File: config.mk
export PLATFORM = ihp-sg13g2
export DESIGN_NAME = pipe_hazard_ctrl_flat
export DESIGN_NICKNAME = d
export VERILOG_FILES = /design/src/rtl/pipe_hazard_if.sv /design/src/rtl/pipe_hazard_ctrl.sv /design/src/flat_wrapper.sv
export SDC_FILE = /design/constraint.sdc
export NUM_CORES = 1
export LEC_CHECK = 0
export ABC_AREA = 1
export BUFFER_PORTS_ARGS = -buffer_cell sg13g2_buf_4
export CORE_MARGIN = 25
export CORE_UTILIZATION = 50
export DETAILED_ROUTE_END_ITERATION = 10
export GPL_TIMING_DRIVEN = 0
export PLACE_DENSITY_LB_ADDON = 0.2
export SYNTH_ARGS = -nofsm -noshare
export SYNTH_HDL_FRONTEND = slang
export SYNTH_SLANG_ARGS = --single-unit
export TNS_END_PERCENT = 20
File: constraint.sdc
create_clock -name clk_i -period 3.71 [get_ports clk_i]
set_input_delay 0.1855 -clock clk_i [delete_from_list [all_inputs] [get_ports clk_i]]
set_output_delay 0.1855 -clock clk_i [all_outputs]
set_load 0.01 [all_outputs]
File: src/rtl/pipe_hazard_if.sv
// Hazard-control signal bundle between the pipeline datapath and pipe_hazard_ctrl.
// The slave side is the controller; the master side is whatever drives the pipeline.
interface pipe_hazard_if;
    logic [4:0]  id_rs_i;
    logic [4:0]  id_rt_i;
    logic        id_uses_rt_i;
    logic        ex_memread_i;
    logic [4:0]  ex_rt_i;
    logic        ex_valid_i;
    logic        branch_taken_i;
    logic        dmem_req_i;
    logic        dmem_ack_i;
    logic        halt_clr_i;
    logic        pc_write_o;
    logic        if_id_write_o;
    logic        if_id_flush_o;
    logic        id_ex_enable_o;
    logic        pipe_hold_o;
    logic        err_o;
    logic [1:0]  state_o;
    logic [15:0] stall_cnt_o;
    logic [15:0] flush_cnt_o;

    modport slave (
        input  id_rs_i, id_rt_i, id_uses_rt_i, ex_memread_i, ex_rt_i, ex_valid_i,
               branch_taken_i, dmem_req_i, dmem_ack_i, halt_clr_i,
        output pc_write_o, if_id_write_o, if_id_flush_o, id_ex_enable_o,
               pipe_hold_o, err_o, state_o, stall_cnt_o, flush_cnt_o
    );

    modport master (
        output id_rs_i, id_rt_i, id_uses_rt_i, ex_memread_i, ex_rt_i, ex_valid_i,
               branch_taken_i, dmem_req_i, dmem_ack_i, halt_clr_i,
        input  pc_write_o, if_id_write_o, if_id_flush_o, id_ex_enable_o,
               pipe_hold_o, err_o, state_o, stall_cnt_o, flush_cnt_o
    );
endinterface

File: src/rtl/pipe_hazard_ctrl.sv
// Hazard controller for a 5-stage pipeline: memory-wait hold, branch flush and
// load-use bubble insertion, plus a memory-timeout FSM and event counters.
module pipe_hazard_ctrl #(
    parameter int unsigned MEM_TIMEOUT = 15
) (
    input  logic         clk_i,
    input  logic         rst_n,
    pipe_hazard_if.slave hz
);

    typedef enum logic [1:0] {
        S_RUN      = 2'd0,
        S_MEM_WAIT = 2'd1,
        S_HALT     = 2'd2
    } state_t;

    localparam logic [7:0] TIMEOUT = 8'(MEM_TIMEOUT);

    state_t      r_state;
    state_t      w_state_nxt;
    logic [7:0]  r_wait_cnt;
    logic [7:0]  w_wait_cnt_nxt;
    logic        r_err;
    logic        w_err_nxt;
    logic [15:0] r_stall_cnt;
    logic [15:0] r_flush_cnt;

    logic        w_mem_stall;
    logic        w_hold;
    logic        w_rt_hit;
    logic        w_lu;
    logic        w_flush_ev;
    logic        w_stall_ev;

    function automatic logic [15:0] sat_inc(input logic [15:0] v);
        return (v == 16'hFFFF) ? v : v + 16'd1;
    endfunction

    // An outstanding access without ack freezes everything; HALT ignores dmem entirely.
    always_comb begin
        w_mem_stall = hz.dmem_req_i & ~hz.dmem_ack_i & (r_state != S_HALT);
        w_hold      = (r_state == S_HALT) | w_mem_stall;
        w_rt_hit    = (hz.ex_rt_i == hz.id_rs_i) |
                      (hz.id_uses_rt_i & (hz.ex_rt_i == hz.id_rt_i));
        w_lu        = hz.ex_memread_i & hz.ex_valid_i & (hz.ex_rt_i != 5'd0) & w_rt_hit;
        w_flush_ev  = ~w_hold & hz.branch_taken_i;
        w_stall_ev  = ~w_hold & ~hz.branch_taken_i & w_lu;
    end

    always_comb begin
        hz.pc_write_o     = 1'b1;
        hz.if_id_write_o  = 1'b1;
        hz.if_id_flush_o  = 1'b0;
        hz.id_ex_enable_o = 1'b1;
        hz.pipe_hold_o    = 1'b0;
        if (w_hold) begin
            hz.pc_write_o     = 1'b0;
            hz.if_id_write_o  = 1'b0;
            hz.pipe_hold_o    = 1'b1;
        end else if (hz.branch_taken_i) begin
            hz.if_id_flush_o  = 1'b1;
            hz.id_ex_enable_o = 1'b0;
        end else if (w_lu) begin
            hz.pc_write_o     = 1'b0;
            hz.if_id_write_o  = 1'b0;
            hz.id_ex_enable_o = 1'b0;
        end
    end

    always_comb begin
        w_state_nxt    = r_state;
        w_wait_cnt_nxt = r_wait_cnt;
        w_err_nxt      = r_err;
        case (r_state)
            S_RUN: begin
                if (hz.dmem_req_i & ~hz.dmem_ack_i) begin
                    w_state_nxt    = S_MEM_WAIT;
                    w_wait_cnt_nxt = 8'd1;
                end
            end
            S_MEM_WAIT: begin
                if (hz.dmem_ack_i) begin
                    w_state_nxt    = S_RUN;
                    w_wait_cnt_nxt = 8'd0;
                end else if (r_wait_cnt == TIMEOUT) begin
                    w_state_nxt    = S_HALT;
                    w_err_nxt      = 1'b1;
                end else begin
                    w_wait_cnt_nxt = r_wait_cnt + 8'd1;
                end
            end
            S_HALT: begin
                if (hz.halt_clr_i) begin
                    w_state_nxt    = S_RUN;
                    w_wait_cnt_nxt = 8'd0;
                    w_err_nxt      = 1'b0;
                end
            end
            default: begin
                w_state_nxt    = S_RUN;
                w_wait_cnt_nxt = 8'd0;
            end
        endcase
    end

    always_ff @(posedge clk_i or negedge rst_n) begin
        if (!rst_n) begin
            r_state    <= S_RUN;
            r_wait_cnt <= 8'd0;
            r_err      <= 1'b0;
        end else begin
            r_state    <= w_state_nxt;
            r_wait_cnt <= w_wait_cnt_nxt;
            r_err      <= w_err_nxt;
        end
    end

    // Only events that actually took effect are counted; both saturate.
    always_ff @(posedge clk_i or negedge rst_n) begin
        if (!rst_n) begin
            r_stall_cnt <= 16'd0;
            r_flush_cnt <= 16'd0;
        end else begin
            if (w_stall_ev) r_stall_cnt <= sat_inc(r_stall_cnt);
            if (w_flush_ev) r_flush_cnt <= sat_inc(r_flush_cnt);
        end
    end

    assign hz.err_o       = r_err;
    assign hz.state_o     = r_state;
    assign hz.stall_cnt_o = r_stall_cnt;
    assign hz.flush_cnt_o = r_flush_cnt;

endmodule
File: src/flat_wrapper.sv
// flat-port wrapper written by rule: the top's interface ports become plain ports
module pipe_hazard_ctrl_flat 
#(
    parameter int unsigned MEM_TIMEOUT = 15
)
  (clk_i, rst_n, hz_id_rs_i, hz_id_rt_i, hz_id_uses_rt_i, hz_ex_memread_i, hz_ex_rt_i, hz_ex_valid_i, hz_branch_taken_i, hz_dmem_req_i, hz_dmem_ack_i, hz_halt_clr_i, hz_pc_write_o, hz_if_id_write_o, hz_if_id_flush_o, hz_id_ex_enable_o, hz_pipe_hold_o, hz_err_o, hz_state_o, hz_stall_cnt_o, hz_flush_cnt_o);
  pipe_hazard_if hz_i ();
  input  logic clk_i;
  input  logic rst_n;
  input wire logic [$bits(hz_i.id_rs_i)-1:0] hz_id_rs_i;
  input wire logic [$bits(hz_i.id_rt_i)-1:0] hz_id_rt_i;
  input wire logic [$bits(hz_i.id_uses_rt_i)-1:0] hz_id_uses_rt_i;
  input wire logic [$bits(hz_i.ex_memread_i)-1:0] hz_ex_memread_i;
  input wire logic [$bits(hz_i.ex_rt_i)-1:0] hz_ex_rt_i;
  input wire logic [$bits(hz_i.ex_valid_i)-1:0] hz_ex_valid_i;
  input wire logic [$bits(hz_i.branch_taken_i)-1:0] hz_branch_taken_i;
  input wire logic [$bits(hz_i.dmem_req_i)-1:0] hz_dmem_req_i;
  input wire logic [$bits(hz_i.dmem_ack_i)-1:0] hz_dmem_ack_i;
  input wire logic [$bits(hz_i.halt_clr_i)-1:0] hz_halt_clr_i;
  output wire logic [$bits(hz_i.pc_write_o)-1:0] hz_pc_write_o;
  output wire logic [$bits(hz_i.if_id_write_o)-1:0] hz_if_id_write_o;
  output wire logic [$bits(hz_i.if_id_flush_o)-1:0] hz_if_id_flush_o;
  output wire logic [$bits(hz_i.id_ex_enable_o)-1:0] hz_id_ex_enable_o;
  output wire logic [$bits(hz_i.pipe_hold_o)-1:0] hz_pipe_hold_o;
  output wire logic [$bits(hz_i.err_o)-1:0] hz_err_o;
  output wire logic [$bits(hz_i.state_o)-1:0] hz_state_o;
  output wire logic [$bits(hz_i.stall_cnt_o)-1:0] hz_stall_cnt_o;
  output wire logic [$bits(hz_i.flush_cnt_o)-1:0] hz_flush_cnt_o;
  assign hz_i.id_rs_i = hz_id_rs_i;
  assign hz_i.id_rt_i = hz_id_rt_i;
  assign hz_i.id_uses_rt_i = hz_id_uses_rt_i;
  assign hz_i.ex_memread_i = hz_ex_memread_i;
  assign hz_i.ex_rt_i = hz_ex_rt_i;
  assign hz_i.ex_valid_i = hz_ex_valid_i;
  assign hz_i.branch_taken_i = hz_branch_taken_i;
  assign hz_i.dmem_req_i = hz_dmem_req_i;
  assign hz_i.dmem_ack_i = hz_dmem_ack_i;
  assign hz_i.halt_clr_i = hz_halt_clr_i;
  assign hz_pc_write_o = hz_i.pc_write_o;
  assign hz_if_id_write_o = hz_i.if_id_write_o;
  assign hz_if_id_flush_o = hz_i.if_id_flush_o;
  assign hz_id_ex_enable_o = hz_i.id_ex_enable_o;
  assign hz_pipe_hold_o = hz_i.pipe_hold_o;
  assign hz_err_o = hz_i.err_o;
  assign hz_state_o = hz_i.state_o;
  assign hz_stall_cnt_o = hz_i.stall_cnt_o;
  assign hz_flush_cnt_o = hz_i.flush_cnt_o;
  pipe_hazard_ctrl #(.MEM_TIMEOUT(MEM_TIMEOUT)) u_core (.clk_i(clk_i), .rst_n(rst_n), .hz(hz_i));
endmodule
File: ihp-sg13g2_excerpts/config.mk
# Some lines of ihp-sg13g2/config.mk
# The design's config.mk overrides what is set with ?=.
export DONT_USE_CELLS += \
sg13g2_lgcp_1 \
sg13g2_sighold \
sg13g2_slgcp_1 \
sg13g2_dfrbp_2
export MIN_ROUTING_LAYER    ?= Metal2
export MAX_ROUTING_LAYER    ?= Metal5
File: ihp-sg13g2_excerpts/tech.lef
# Some lines of ihp-sg13g2/lef/sg13g2_tech.lef
LAYER Metal1
  TYPE ROUTING ;
  DIRECTION HORIZONTAL ;
  PITCH 0.42 ;
  WIDTH 0.16 ;
END Metal1
LAYER Metal2
  TYPE ROUTING ;
  DIRECTION VERTICAL ;
  PITCH 0.48 ;
  WIDTH 0.20 ;
END Metal2
LAYER Metal3
  TYPE ROUTING ;
  DIRECTION HORIZONTAL ;
  PITCH 0.42 ;
  WIDTH 0.20 ;
END Metal3
LAYER Metal4
  TYPE ROUTING ;
  DIRECTION VERTICAL ;
  PITCH 0.48 ;
  WIDTH 0.20 ;
END Metal4
LAYER Metal5
  TYPE ROUTING ;
  DIRECTION HORIZONTAL ;
  PITCH 0.42 ;
  WIDTH 0.20 ;
END Metal5
# Some lines of ihp-sg13g2/lef/sg13g2_stdcell.lef
SITE CoreSite
  CLASS CORE ;
  SIZE 0.48 BY 3.78 ;
END CoreSite
File: ihp-sg13g2_excerpts/setRC.tcl
# Some lines of ihp-sg13g2/setRC.tcl
# Resistance in kohm and capacitance in pF, per um of wire. Final timing uses extracted values instead.
set_layer_rc -layer Metal2 -resistance 2.53519E-03 -capacitance 1.69121E-04
set_layer_rc -layer Metal3 -resistance 1.54329E-03 -capacitance 1.82832E-04
set_layer_rc -layer Metal4 -resistance 6.31424E-04 -capacitance 1.66454E-04
set_layer_rc -layer Metal5 -resistance 6.84051E-04 -capacitance 8.57431E-05
set_wire_rc -signal -resistance 2.07259E-03 -capacitance 1.73072E-04
set_wire_rc -clock -resistance 2.48603E-03 -capacitance 1.44812E-04
File: ihp-sg13g2_excerpts/cells.lib
/* An excerpt, not the whole library; the values are those that the flow read. It holds, for a
   selection of cell families, the type with the most instances after synthesis of the first run.
   Some cells of the worst setup path after synthesis of the first run are included. Delay tables
   are given for some arcs of that path. Further tables are examples, with their first few index
   points only. Other cells, attributes and tables are omitted. */
/* ihp-sg13g2/lib/sg13g2_stdcell_typ_1p20V_25C.lib */
library (sg13g2_stdcell_typ_1p20V_25C) {
  delay_model : table_lookup;
  capacitive_load_unit (1,pf);
  leakage_power_unit : "1pW";
  time_unit : "1ns";
  voltage_unit : "1V";
  nom_temperature : 25;
  nom_voltage : 1.2;
  operating_conditions (sg13g2_stdcell_typ_1p20V_25C) {
    process : 1;
    temperature : 25;
    voltage : 1.2;
  }
  power_lut_template (POWER_7x7ds1) {
    variable_1 : input_transition_time;
    variable_2 : total_output_net_capacitance;
  }
  lu_table_template (TIMING_DELAY_7x7ds1) {
    variable_1 : input_net_transition;
    variable_2 : total_output_net_capacitance;
  }
  power_lut_template (passive_POWER_7x1ds1) {
    variable_1 : input_transition_time;
  }
  cell (sg13g2_dfrbpq_1) {
    area : 48.9888;
    cell_leakage_power : 510.516;
    pin (Q) {
      direction : "output";
      function : "IQ";
      max_capacitance : 0.3;
      timing () {
        related_pin : "CLK";
        timing_sense : non_unate;
        timing_type : rising_edge;
        cell_rise (TIMING_DELAY_7x7ds1) {
          index_1 ("0.0186, 0.0966, 0.174, 0.3294, 0.6408, 1.263, 2.5074");
          index_2 ("0.001, 0.0234, 0.039, 0.0648, 0.108, 0.18, 0.3");
          values ( \
            "0.156312, 0.221556, 0.264872, 0.336742, 0.456284, 0.655461, 0.98727", \
            "0.193883, 0.259702, 0.303134, 0.374646, 0.494267, 0.693571, 1.02603", \
            "0.219552, 0.28525, 0.328671, 0.400172, 0.519756, 0.718981, 1.05283", \
            "0.258003, 0.323679, 0.367198, 0.438686, 0.558207, 0.75734, 1.0894", \
            "0.313349, 0.378983, 0.422406, 0.494019, 0.613563, 0.812697, 1.14462", \
            "0.389671, 0.455303, 0.498808, 0.570266, 0.689911, 0.889149, 1.22102", \
            "0.492522, 0.55849, 0.601935, 0.673454, 0.793027, 0.992345, 1.32417" \
          );
        }
      }
    }
    pin (CLK) {
      direction : "input";
      capacitance : 0.00276968;
      internal_power () {
        rise_power (passive_POWER_7x1ds1) {
          index_1 ("0.0186, 0.0966, 0.174");
          values ( \
            "0.0110468, 0.0106605, 0.0106869" \
          );
        }
      }
    }
    pin (D) {
      direction : "input";
      capacitance : 0.00141962;
    }
    pin (RESET_B) {
      direction : "input";
      capacitance : 0.00508666;
    }
    ff (IQ,IQN) {
      clear : "RESET_B'";
      clocked_on : "CLK";
      next_state : "D";
    }
  }
  cell (sg13g2_inv_1) {
    area : 5.4432;
    cell_leakage_power : 63.0032;
    pin (Y) {
      direction : "output";
      function : "!(A)";
      max_capacitance : 0.3;
    }
    pin (A) {
      direction : "input";
      capacitance : 0.00286745;
    }
  }
  cell (sg13g2_nand2_1) {
    area : 7.2576;
    cell_leakage_power : 81.2456;
    pin (Y) {
      direction : "output";
      function : "!(A*B)";
      max_capacitance : 0.3;
      internal_power () {
        related_pin : "B";
        rise_power (POWER_7x7ds1) {
          index_1 ("0.0186, 0.0966, 0.174");
          index_2 ("0.001, 0.0234");
          values ( \
            "0.00191815, 0.00206323", \
            "0.00176814, 0.00192937", \
            "0.00188254, 0.00186873" \
          );
        }
      }
    }
    pin (A) {
      direction : "input";
      capacitance : 0.00288593;
    }
    pin (B) {
      direction : "input";
      capacitance : 0.00297812;
    }
  }
  cell (sg13g2_nand4_1) {
    area : 10.8864;
    pin (Y) {
      direction : "output";
      function : "!(A*B*C*D)";
      max_capacitance : 0.3;
      timing () {
        related_pin : "A";
        timing_sense : negative_unate;
        timing_type : combinational;
        cell_fall (TIMING_DELAY_7x7ds1) {
          index_1 ("0.0186, 0.0966, 0.174, 0.3294, 0.6408, 1.263, 2.5074");
          index_2 ("0.001, 0.0234, 0.039, 0.0648, 0.108, 0.18, 0.3");
          values ( \
            "0.0571422, 0.23621, 0.358715, 0.560983, 0.899797, 1.46363, 2.40448", \
            "0.0832838, 0.269501, 0.392465, 0.595222, 0.934148, 1.49842, 2.43911", \
            "0.101703, 0.302745, 0.426483, 0.629321, 0.968394, 1.53301, 2.47339", \
            "0.128065, 0.362824, 0.492718, 0.69756, 1.03638, 1.60097, 2.54196", \
            "0.166688, 0.458366, 0.607765, 0.829731, 1.17673, 1.74079, 2.68016", \
            "0.222943, 0.598115, 0.783269, 1.04512, 1.43144, 2.02012, 2.9652", \
            "0.306275, 0.798252, 1.03454, 1.36326, 1.83016, 2.50546, 3.51282" \
          );
        }
      }
    }
    pin (A) {
      direction : "input";
      capacitance : 0.00287103;
    }
    pin (B) {
      direction : "input";
      capacitance : 0.00301034;
    }
    pin (C) {
      direction : "input";
      capacitance : 0.00302907;
    }
    pin (D) {
      direction : "input";
      capacitance : 0.00299934;
    }
  }
}
== Word level (Yosys, flattened, before mapping) ==
Cells that the tools add are included.
Storage, ports and cells
  input bits: 24
  ROM bits: 0
  flip-flop bits (word level): 43
  memories: 0
  bits in latches: 0
  RAM bits: 0
Operators by class
  bitwise gates (word level): 16
  eq/ne operators: 14
  div/mod/pow operators: 0
  reduce and logical (&&, ||, !) cells: 8
  $lt $le $gt $ge: 0
  add/sub/neg operators: 3
  shift operators: 0
  multiplexer cells: 22
  $mul: 0
Operator list (number)
  adder 16 x 1 -> 16 bit (second input constant): 2
  == test 16 bit (second input constant): 2
  2-to-1 mux 8 bit: 4
  one-hot mux 8 bit (3 select lines): 1
  2-to-1 mux 1 bit: 11
  == test 5 bit: 2
  AND 1 bit: 9
  adder 8 x 1 -> 8 bit (second input constant): 1
  == test 8 x 4 -> 1 bit (second input constant): 1
  2-to-1 mux 2 bit: 4
  != test 2 bit (second input constant): 3
  one-hot mux 2 bit (3 select lines): 1
  AND reduction 3 bit: 2
  inverter 1 bit: 5
  nonzero test 5 bit: 1
  != test 2 x 1 -> 1 bit (second input constant): 2
  AND reduction 2 bit: 2
  AND reduction 4 bit: 1
  != test 3 x 2 -> 1 bit (second input constant): 1
  != test 3 bit (second input constant): 1
  == test 2 x 1 -> 1 bit (second input constant): 1
  == test 2 bit (second input constant): 1
  zero test 2 bit: 1
  OR 1 bit: 2
  other kinds (2): 2

== Longest topological paths before layout ==
Gate-level depths: netlist of the first run.
  depth after elaboration: 8
  mapped depth: 14

== Worst setup path before layout of the first run ==
OpenSTA, ideal clock, no wires.
  path type: register to register
  start point: register u_core.r_flush_cnt[0], in the netlist u_core.hz.flush_cnt_o[0]
  end point: register u_core.r_flush_cnt[13], in the netlist u_core.hz.flush_cnt_o[13]
  clock period less this slack: 1.553 ns
  buffers on the path: 1
  cell stages (with the launch flop): 12
  path slack: 2.157 ns
  data arrival time: 1.435 ns
  cells stage by stage: dfrbpq_1 -> nand2_2 -> nor3_2 -> nand4_1 -> nor3_2 -> nand4_1 -> nor3_2 -> nand3_1 -> buf_4 -> nand2_1 -> nand2_2 -> nand2_2
Between the ends
  longest elaborated chain between the ends: 3
  elaborated cells between the ends (all ways): 4
RTL lines
  from (decl): line pipe_hazard_ctrl.sv:26  | logic [15:0] r_flush_cnt;
  from (signal assigned): line pipe_hazard_ctrl.sv:125  | if (w_flush_ev) r_flush_cnt <= sat_inc(r_flush_cnt);
  branches (longest 3 deep; another with adder 16 x 1 -> 16 bit)
Parallel ways; which one is timed is not known.
A chain may end at the register's enable or synchronous reset.

== Worst setup path in the final report of the first run ==
Ends and elaborated chain as after synthesis.

== The excerpt's cells in the synthesized netlist of the first run ==
Cells by type
  nand2_1: number 51, area of all instances 370.1 µm²
  dfrbpq_1: number 43, area of all instances 2106.5 µm²
  inv_1: number 31, area of all instances 168.7 µm²
  nand4_1: number 5, area of all instances 54.4 µm²
  other types (24): number 160, area of all instances 1643.8 µm²
  all cells: number 290, area of all instances 4343.6 µm²

== Cell delays on the worst setup path before layout of the first run ==
OpenSTA, ideal clock, no wires.
Launch
  path type: register to register
  clock arrival at the launching flip-flop: 0.0000 ns
Arcs
  dfrbpq_1: pins CLK -> Q, transitions rise -> rise, input transition 0.0000 ns, load capacitance 0.0275 pF, arc delay 0.2239 ns
  nand2_2: pins A -> Y, transitions rise -> fall, input transition 0.1196 ns, load capacitance 0.0136 pF, arc delay 0.0876 ns
  nor3_2: pins C -> Y, transitions fall -> rise, input transition 0.0682 ns, load capacitance 0.0170 pF, arc delay 0.1349 ns
  nand4_1: pins A -> Y, transitions rise -> fall, input transition 0.1462 ns, load capacitance 0.0111 pF, arc delay 0.1832 ns
  nor3_2: pins C -> Y, transitions fall -> rise, input transition 0.1698 ns, load capacitance 0.0080 pF, arc delay 0.1180 ns
  nand4_1: pins A -> Y, transitions rise -> fall, input transition 0.1078 ns, load capacitance 0.0111 pF, arc delay 0.1706 ns
  nor3_2: pins C -> Y, transitions fall -> rise, input transition 0.1640 ns, load capacitance 0.0088 pF, arc delay 0.1209 ns
  nand3_1: pins A -> Y, transitions rise -> fall, input transition 0.1116 ns, load capacitance 0.0126 pF, arc delay 0.1509 ns
  buf_4: pins A -> X, transitions fall -> fall, input transition 0.1363 ns, load capacitance 0.0284 pF, arc delay 0.1321 ns
  nand2_1: pins A -> Y, transitions fall -> rise, input transition 0.0403 ns, load capacitance 0.0057 pF, arc delay 0.0432 ns
  nand2_2: pins A -> Y, transitions rise -> fall, input transition 0.0417 ns, load capacitance 0.0055 pF, arc delay 0.0444 ns
  nand2_2: pins A -> Y, transitions fall -> rise, input transition 0.0359 ns, load capacitance 0.0014 pF, arc delay 0.0252 ns
End of the path
  data arrival time: 1.4350 ns
  data required time: 3.5916 ns
  path slack: 2.1567 ns

==> key figures, run 1 <==
Worst setup path
  – Crit path capture type: flip-flop
  – Critical path required time: 3820 ps
  – Worst Path Max Fanout: 8
  – CP Data Arrival Time: 2120 ps
  – Crit path kind: reg -> reg
  – Crit path launch type: flip-flop
  – Cells on worst reg2reg path: 12

Global route
  – Gr usage total: 6.13%
  – Initial antenna violation count: 0
  – Overflow after GRT: 0
  – Number of global-route vias before repair: 2078
  – First-pass GRT wire length: 13800 µm
  – Largest net degree at the start of global routing: 9

Placement
  – GPL Wtd Cong: 0.485
  – Placed cell area: 5350 µm²
  – Port bufs: 63
  – Post-DP HPWL: 7030 µm
  – Placed cell count: 366

Detailed routing
  – Post-route ant nets: 0
  – Pre-antenna DRT Iters: 4
  – WL Metal2: 5050 µm
  – Via count: 2064
  – Initial DRC Count: 174
  – Routed wl Metal3: 3480 µm
  – Avg WL per Cell: 22.7 µm
  – Residual DRC count: 0
  – Vias per std cell: 5.43
  – Metal4 wire length: 81 µm
  – Routed WL: 8620 µm

CTS
  – CTS Buffer Depth: 2
  – Reg clk slew, reported paths: 50 ps
  – Htree depth: 3
  – CTS buffer count: 9
  – CTS tree: done
  – Worst-skew pair later-pin latency: 230 ps
  – Root Buffer: buf_4
  – Quantity of hold-fixing buffers added after cts: 0
  – Setup bufs post-CTS: 0
  – TritonCTS Sinks: 43
  – Post_cts resized: 0

Floorplan
  – Die area: 20500 µm²
  – Initial Utilization: 51.7%
  – Overall die width: 143 µm
  – Site Rows: 24
  – Overall die height: 143 µm
  – # IOs: 64
  – Core box area: 8400 µm²
  – Tap cells: 0

Timing
  – Period utilization: 54.2%
  – Final setup fails: 0
  – RSZ-0062 raised after global routing: false
  – Count of final hold-check violations: 0
  – Pins Over Slew Limit: 0
  – Tmin final: 2010 ps
  – Max-fanout violation count: 0
  – Worst-margin pin slew: 273 ps
  – F_max: 497 MHz
  – Sum Neg Setup Slack: 0 ps
  – Final Skew: 7.64 ps
  – Relative max-transition margin: 89.1%

Power
  – Pleak: 212 nW
  – VDD IR-drop max: 1.52 mV
  – Pwr dens: 210 nW/µm²
  – Overall Power: 1.16 mW

Finish
  – Antenna diodes: 0
  – Final core occ: 65.6%
  – Most common cell after layout, fill and taps aside: buf_4
  – Fill count: 435
  – Layout Cells excl Fill: 380
  – Post-route cell area: 5510 µm²
  – Footprint of the multi-input gates: 1980 µm²
  – Register area: 2110 µm²
  – Post-layout nets: 401
  – Area grow syn2layout: 26.9%
  – Share of layout cells above drive strength 1: 25.8%
  – Commonest non-fill, non-tap cells in the layout: buf_4 (74), nand2_1 (51), dfrbpq_1 (43), inv_1 (36), nor2_1 (27)

Logic synthesis
  – Yosys top cell area share: 48.5%
  – Count of state elements after synthesis: 43
  – Top cells by area, synth: dfrbpq_1 (48%), nand2_1 (8.5%), xnor2_1 (7.0%), nand3_1 (4.6%), nor2_1 (4.5%)
  – Dominant cell type by area after synthesis: dfrbpq_1
  – Syn Area/Cell: 15.0 µm²
  – Compound-Gate Fraction of Synth Area: 4.43%
  – Synthesized area: 4340 µm²
  – Largest family of logic cells by synthesized area: simple AND/OR/NAND/NOR gates
  – Post-Synthesis Cells: 290
  – Sequential fraction of the synthesis area: 48.5%
  – Syn. warnings: 1
  – Xor/xnor share of the synthesized area: 8.35%
  – Simple-gate portion of the synthesized area: 32.3%
  – Synth unique cells: 28
  – Mux contribution to synthesized area: 0.418%
  – Net Count, Synth: 314

Hold path
  – Hold/Removal Path Class: in -> reg
  – Hold path depth: 2

Run
  – Max cap viols: 0

Status
  – Status: complete, no violations
-- sequential cells by signal (all words and copies together), names as in the netlist --
signal	flops
u_core.r_wait_cnt	8
u_core.hz.err_o	1
u_core.hz.stall_cnt_o	16
u_core.hz.state_o	2
u_core.hz.flush_cnt_o	16
-- Yosys cell counts, drive strengths merged --
cell type and n:
nand2 64, dfrbpq 43, xor2 4, a21oi 9, and2 5, nand4 5
and3 2, nor4 2, a22oi 1, inv 33, mux2 1, nand3b 1
o21ai 11, nor2 28, nand2b 4, nor3 20, buf 6, nand3 22
nor2b 8, xnor2 21
-- routing by layer --
layer	vias to the layer above	GRT usage, %	share of wire [%]
Metal3	28	8.74	40
Metal5	-	0	0
Metal4	0	0	0.94
Metal1	1138	-	-
Metal2	898	16.7	59
-- per-stage QoR --
stage	hold slack [ps]	setup slack [ps]
2_1_floorplan	258	2160
3_3_place_gp	286	1990
3_5_place_dp	290	1740
4_1_cts	95.5	1710
5_1_grt	84.9	1550
6_report	100	1700
-- cell families (layout without fill, tap and decap cells) --
logic type	count (synthesis)	in the layout
AOI/OAI and AO/OA	21	21
DFF	43	43
and+or+nand+nor	161	161
xor gates and xnor gates	25	25
buffers and inverters	39	129
muxes	1	1
-- path summary, 6_finish.rpt --
check	to	start	slack, ps
max in group asynchronous	u_core.hz.flush_cnt_o[11]$_DFFE_PN0P_	rst_n	2990
setup reg to reg	u_core.hz.flush_cnt_o[13]$_DFFE_PN0P_	u_core.hz.flush_cnt_o[0]$_DFFE_PN0P_	1700
hold / removal	u_core.hz.err_o$_DFFE_PN0P_	hz_halt_clr_i	100
min in group asynchronous	u_core.r_wait_cnt[7]$_DFFE_PN0P_	rst_n	430
hold reg to reg	u_core.hz.stall_cnt_o[8]$_DFFE_PN0P_	u_core.hz.stall_cnt_o[8]$_DFFE_PN0P_	300
setup / recovery	u_core.hz.flush_cnt_o[13]$_DFFE_PN0P_	u_core.hz.flush_cnt_o[0]$_DFFE_PN0P_	1700
-- layout make-up --
type / count / area share, %
timing repair buffer: 76 / 18.3
clock buffer: 9 / 2.37
clock inverter: 5 / 0.494
inverter: 33 / 3.33
sequential: 43 / 38.2
buffer: 6 / 1.38
multi-input combinational: 208 / 35.9
-- worst max-delay path, stage by stage, from the launching register on --
cell,delay (ps)
dfrbpq_1,250
nand2_2,90
nor3_2,150
nand4_1,230
nor3_2,150
nand4_1,220
nor3_2,160
nand3_1,200
buf_4,130
buf_1,140
nand2_1,80
nand2_2,50
nand2_2,30
-- power by group --
| group | switching (mW) | internal [mW] |
|---|---|---|
| clock | 0.108 | 0.0932 |
| sequential | 0.0363 | 0.694 |
| combinational | 0.114 | 0.113 |
No activity file was read; power rests on OpenSTA's default activity.
==> inputs of run 2 (changes only) <==
--- a/config.mk
+++ b/config.mk
@@ -8,7 +8,7 @@
 export ABC_AREA = 1
 export BUFFER_PORTS_ARGS = -buffer_cell sg13g2_buf_4
 export CORE_MARGIN = 25
-export CORE_UTILIZATION = 50
+export CORE_UTILIZATION = 49
 export DETAILED_ROUTE_END_ITERATION = 10
 export GPL_TIMING_DRIVEN = 0
 export PLACE_DENSITY_LB_ADDON = 0.2
==> constraint.sdc (replaced) <==
create_clock -name clk_i -period 1.8 [get_ports clk_i]
set_input_delay 0.09 -clock clk_i [delete_from_list [all_inputs] [get_ports clk_i]]
set_output_delay 0.09 -clock clk_i [all_outputs]
set_load 0.01 [all_outputs]
==> key figures, run 2 (synthesis results as in run 1) <==
Power
  – Pwr dens: 418 nW/µm²
  – VDD IR-drop max: 3.38 mV
  – Pleak: 209 nW
  – Overall Power: 2.42 mW

Timing
  – Final setup fails: 0
  – F_max: 599 MHz
  – Setup ws final: 129 ps
  – Relative max-transition margin: 89.3%
  – Tmin final: 1670 ps
  – Worst-margin pin slew: 268 ps
  – Pins Over Slew Limit: 0
  – Count of final hold-check violations: 0
  – Period utilization: 92.8%
  – Final Skew: 5.06 ps
  – Max-fanout violation count: 0
  – Fin Hold WS: 94.2 ps

Global route
  – Gr usage total: 5.95%
  – Overflow after GRT: 0
  – Largest net degree at the start of global routing: 9
  – First-pass GRT wire length: 13900 µm
  – Initial antenna violation count: 0
  – Number of global-route vias before repair: 2204

Worst setup path
  – Delay-heaviest family, CP: simple AND/OR/NAND/NOR gates
  – CP bufs+invs: 3
  – Worst path cell trace: nand2_2, nor2_2, nand2_2, nor2b_2, nand3_1, nor3_2, nand3_1, nor2b_2, nand4_1, buf_2, buf_1, buf_1, nand2_1, xnor2_1
  – Crit path kind: reg -> reg
  – R2r startpoint: u_core.hz.stall_cnt_o[1]$_DFFE_PN0P_
  – CP peak stage delay: 200 ps
  – Crit path capture type: flip-flop
  – Crit path launch type: flip-flop
  – Worst Path Max Fanout: 5
  – Slowest stage cell, crit path: dfrbpq_2
  – CP Data Arrival Time: 1780 ps
  – Worst R2R Setup Slack: 130 ps
  – Cells on worst reg2reg path: 14
  – Critical path required time: 1910 ps
  – Endpoint of the worst register-to-register path: u_core.hz.stall_cnt_o[10]$_DFFE_PN0P_

Hold path
  – Hold/Removal Path Class: in -> reg
  – Hold_sp: hz_dmem_ack_i
  – Hold path depth: 4
  – Worst hold path endpoint: u_core.hz.state_o[0]$_DFFE_PN0P_

CTS
  – Root Buffer: buf_4
  – CTS buffer count: 9
  – TritonCTS Sinks: 43
  – CTS tree: done
  – Reg clk slew, reported paths: 50 ps
  – Htree depth: 3
  – Worst-skew pair later-pin latency: 230 ps
  – CTS Buffer Depth: 2

Floorplan
  – Overall die height: 144 µm
  – Core box area: 8490 µm²
  – Overall die width: 144 µm
  – Die area: 20800 µm²
  – Tap cells: 0
  – Initial Utilization: 51.2%
  – Site Rows: 24
  – # IOs: 64

Finish
  – Antenna diodes: 0
  – Commonest non-fill, non-tap cells in the layout: buf_4 (75), nand2_1 (51), buf_1 (38), dfrbpq_1 (37), inv_1 (36)
  – Most common cell after layout, fill and taps aside: buf_4
  – Area grow syn2layout: 33.1%
  – Footprint of the multi-input gates: 1980 µm²
  – Register area: 2120 µm²
  – Fill count: 422
  – Post-layout nets: 429
  – Share of layout cells above drive strength 1: 26.7%

Detailed routing
  – Via count: 2222
  – Avg WL per Cell: 22.2 µm
  – Residual DRC count: 0
  – Routed WL: 9060 µm
  – Vias per std cell: 5.45
  – Post-route ant nets: 0
  – Initial DRC Count: 188
  – Pre-antenna DRT Iters: 4

Placement
  – Port bufs: 63
  – Post-DP HPWL: 7020 µm
  – GPL Wtd Cong: 0.563
  – Worst slack, placed: -175 ps

Status
  – Status: complete, no violations

Run
  – Max cap viols: 0
-- run 2: cell count changes in the layout (fill, tap and decap cells not counted), sizes merged --
cell         change
dlygate4sd3      +1
buf             +27
-- run 2: area by class of cell --
| cell class | instances | share of cell area (%) |
|---|---|---|
| Buffer | 6 | 1.32 |
| Multi-Input combinational cell | 208 | 34.3 |
| Clock buffer | 9 | 2.26 |
| Sequential cell | 43 | 36.6 |
| Clock inverter | 5 | 0.471 |
| Inverter | 33 | 3.17 |
| Timing Repair Buffer | 104 | 21.8 |
-- run 2: how the worst max path moves through the flow --
stage,startpoint,to,slack [ps],cells past startpoint
floorplan,u_core.hz.flush_cnt_o[0]$_DFFE_PN0P_,u_core.hz.flush_cnt_o[13]$_DFFE_PN0P_,250,11
global placement,u_core.hz.flush_cnt_o[0]$_DFFE_PN0P_,u_core.hz.flush_cnt_o[11]$_DFFE_PN0P_,50,11
detailed placement,u_core.hz.flush_cnt_o[0]$_DFFE_PN0P_,u_core.hz.flush_cnt_o[12]$_DFFE_PN0P_,-170,12
CTS,u_core.hz.stall_cnt_o[1]$_DFFE_PN0P_,u_core.hz.stall_cnt_o[6]$_DFFE_PN0P_,4,15
global route,u_core.hz.stall_cnt_o[1]$_DFFE_PN0P_,u_core.hz.stall_cnt_o[6]$_DFFE_PN0P_,-10,15
finish,u_core.hz.stall_cnt_o[1]$_DFFE_PN0P_,u_core.hz.stall_cnt_o[10]$_DFFE_PN0P_,130,14
-- run 2: through the flow --
stage | instance area [µm²] | TNS (ps) | instances | util, %
after global placement | 5260 | 0 | 353 | 61.9
final | 5780 | 0 | 408 | 68.1
after detailed placement | 5350 | -2660 | 365 | 62.9
after CTS | 5590 | 0 | 390 | 65.8
after global routing | 5780 | -33.0 | 408 | 68.1
after floorplan | 4340 | 0 | 290 | -
-- run 2: timing repair --
item                       4_1_cts  5_1_grt
setup buffers                   11       17
pin swaps                        4        8
hold buffers                     0        1
gates resized for setup          4       12
setup endpoints to repair       21       22
hold endpoints to repair         0        1
-- run 2: routing by layer --
metal | routed length, µm | global-route usage [%]
Metal2 | 4570 | 14.2
Metal3 | 4310 | 10.0
Metal4 | 173 | 0
Metal5 | 0 | 0
-- run 2: worst register-to-register path, delay by kind of cell, from the launching register on --
| family | cells | stage delay [ps] |
|---|---|---|
| XOR/XNOR | 1 | 90 |
| AND/OR/NAND/NOR | 10 | 950 |
| flip-flops | 1 | 200 |
| buffers and inverters | 3 | 310 |
-- run 2: power by group --
group / switching, mW / internal, mW / total (mW)
sequential: 0.0642 / 1.44 / 1.50
combinational: 0.252 / 0.254 / 0.506
clock: 0.219 / 0.192 / 0.411
total: 0.535 / 1.88 / 2.42
==> inputs of run 3 (changes only) <==
--- a/config.mk
+++ b/config.mk
@@ -12,6 +12,7 @@
 export DETAILED_ROUTE_END_ITERATION = 10
 export GPL_TIMING_DRIVEN = 0
 export PLACE_DENSITY_LB_ADDON = 0.2
+export RECOVER_POWER = 50
 export SYNTH_ARGS = -nofsm -noshare
 export SYNTH_HDL_FRONTEND = slang
 export SYNTH_SLANG_ARGS = --single-unit
==> key figures, run 3 (synthesis results as in run 1) <==
Timing
  – Tmin final: 1690 ps
  – Fin Hold WS: 94.6 ps
  – Final setup fails: 0
  – Pins Over Slew Limit: 0
  – F_max: 593 MHz
  – Max-fanout violation count: 0
  – Final Skew: 4.42 ps
  – Relative max-transition margin: 89.3%
  – Count of final hold-check violations: 0
  – Worst-margin pin slew: 268 ps
  – Period utilization: 93.7%

CTS
  – CTS tree: done
  – Worst-skew pair later-pin latency: 230 ps
  – CTS buffer count: 9
  – Htree depth: 3
  – TritonCTS Sinks: 43
  – CTS Buffer Depth: 2
  – Reg clk slew, reported paths: 50 ps
  – Root Buffer: buf_4

Floorplan
  – Overall die width: 144 µm
  – Core box area: 8490 µm²
  – Initial Utilization: 51.2%
  – # IOs: 64
  – Site Rows: 24
  – Overall die height: 144 µm
  – Die area: 20800 µm²
  – Tap cells: 0

Worst setup path
  – Critical path required time: 1910 ps
  – Crit path launch type: flip-flop
  – CP Data Arrival Time: 1790 ps
  – Crit path kind: reg -> reg
  – Worst Path Max Fanout: 5
  – Crit path capture type: flip-flop

Power
  – VDD IR-drop max: 3.39 mV
  – Pleak: 209 nW
  – Pwr dens: 422 nW/µm²

Detailed routing
  – Avg WL per Cell: 22.3 µm
  – Via count: 2210
  – Post-route ant nets: 0
  – Routed WL: 9100 µm
  – Residual DRC count: 0
  – Initial DRC Count: 206
  – Vias per std cell: 5.42
  – Pre-antenna DRT Iters: 4

Finish
  – Fill count: 431
  – Antenna diodes: 0
  – Post-layout nets: 429
  – Final core occ: 67.2%
  – Commonest non-fill, non-tap cells in the layout: buf_4 (59), nand2_1 (51), buf_1 (48), dfrbpq_1 (39), inv_1 (36)
  – Area grow syn2layout: 31.4%
  – Most common cell after layout, fill and taps aside: buf_4
  – Share of layout cells above drive strength 1: 22.3%

Run
  – Max cap viols: 0

Global route
  – Number of global-route vias before repair: 2204
  – First-pass GRT wire length: 13900 µm
  – Overflow after GRT: 0
  – Largest net degree at the start of global routing: 9
  – Gr usage total: 5.95%
  – Initial antenna violation count: 0

Placement
  – GPL Wtd Cong: 0.563
  – Port bufs: 63
  – Post-DP HPWL: 7020 µm

Status
  – Status: complete, no violations

Hold path
  – Hold/Removal Path Class: in -> reg
-- run 3: area by class of cell --
class	count	area, µm²	share of cell area [%]
Timing Repair Buffer	104	1190	20.9
Buffer	6	76.2	1.34
Sequential cell	43	2110	37.0
Clock inverter	5	27.2	0.477
Multi-Input combinational cell	208	1980	34.8
Inverter	33	183	3.21
Clock buffer	9	131	2.29
-- run 3: final timing paths --
path / startpoint / end / slack (ps) / cells after the start
max: u_core.hz.stall_cnt_o[1]$_DFFE_PN0P_ / u_core.hz.stall_cnt_o[10]$_DFFE_PN0P_ / 110 / 14
min in group asynchronous: rst_n / u_core.hz.flush_cnt_o[8]$_DFFE_PN0P_ / 200 / 2
min: hz_dmem_ack_i / u_core.hz.state_o[0]$_DFFE_PN0P_ / 90 / 4
max in group asynchronous: rst_n / u_core.hz.flush_cnt_o[14]$_DFFE_PN0P_ / 1200 / 3
min reg2reg: u_core.hz.stall_cnt_o[11]$_DFFE_PN0P_ / u_core.hz.stall_cnt_o[11]$_DFFE_PN0P_ / 300 / 1
max reg2reg: u_core.hz.stall_cnt_o[1]$_DFFE_PN0P_ / u_core.hz.stall_cnt_o[10]$_DFFE_PN0P_ / 110 / 14
-- run 3: metrics by stage --
stage	TNS, ps	std cells	power [mW]	cell area [µm²]	setup WS [ps]
after floorplan	0	290	1.75	4340	247
after global placement	0	353	1.97	5260	54.2
after detailed placement	-2660	365	2.00	5350	-175
after CTS	0	390	2.40	5590	4.28
after global routing	-185	408	2.53	5710	-40.1
final	0	408	2.41	5710	114
-- run 3: layer usage --
layer | up-vias | routed length (µm) | GRT usage [%]
Metal5 | - | 0 | 0
Metal4 | 0 | 161 | 0
Metal3 | 38 | 4330 | 10.0
Metal2 | 973 | 4620 | 14.2
Metal1 | 1199 | - | -
-- run 3: where the power goes --
group	total, mW	switching, mW	internal, mW
Combinational	0.495	0.252	0.244
Sequential	1.50	0.0627	1.44
Clock	0.412	0.220	0.192
-- run 3: critical path, stage by stage, from the launching register on --
cell and delay [ps]:
dfrbpq_1 210, nand2_2 80, nor2_2 80, nand2_2 70, nor2b_2 70, nand3_1 140, nor3_2 130, nand3_1 150
nor2b_2 90, nand4_1 100, buf_2 120, buf_1 80, buf_1 110, nand2_1 50, xnor2_1 90
-- run 3: repair_timing --
action	in CTS	in global routing
setup buffers	11	17
endpoints found under the hold margin	0	1
pin swaps	4	8
endpoints found under the setup margin	21	22
gates resized for setup	4	12
hold buffers	0	1
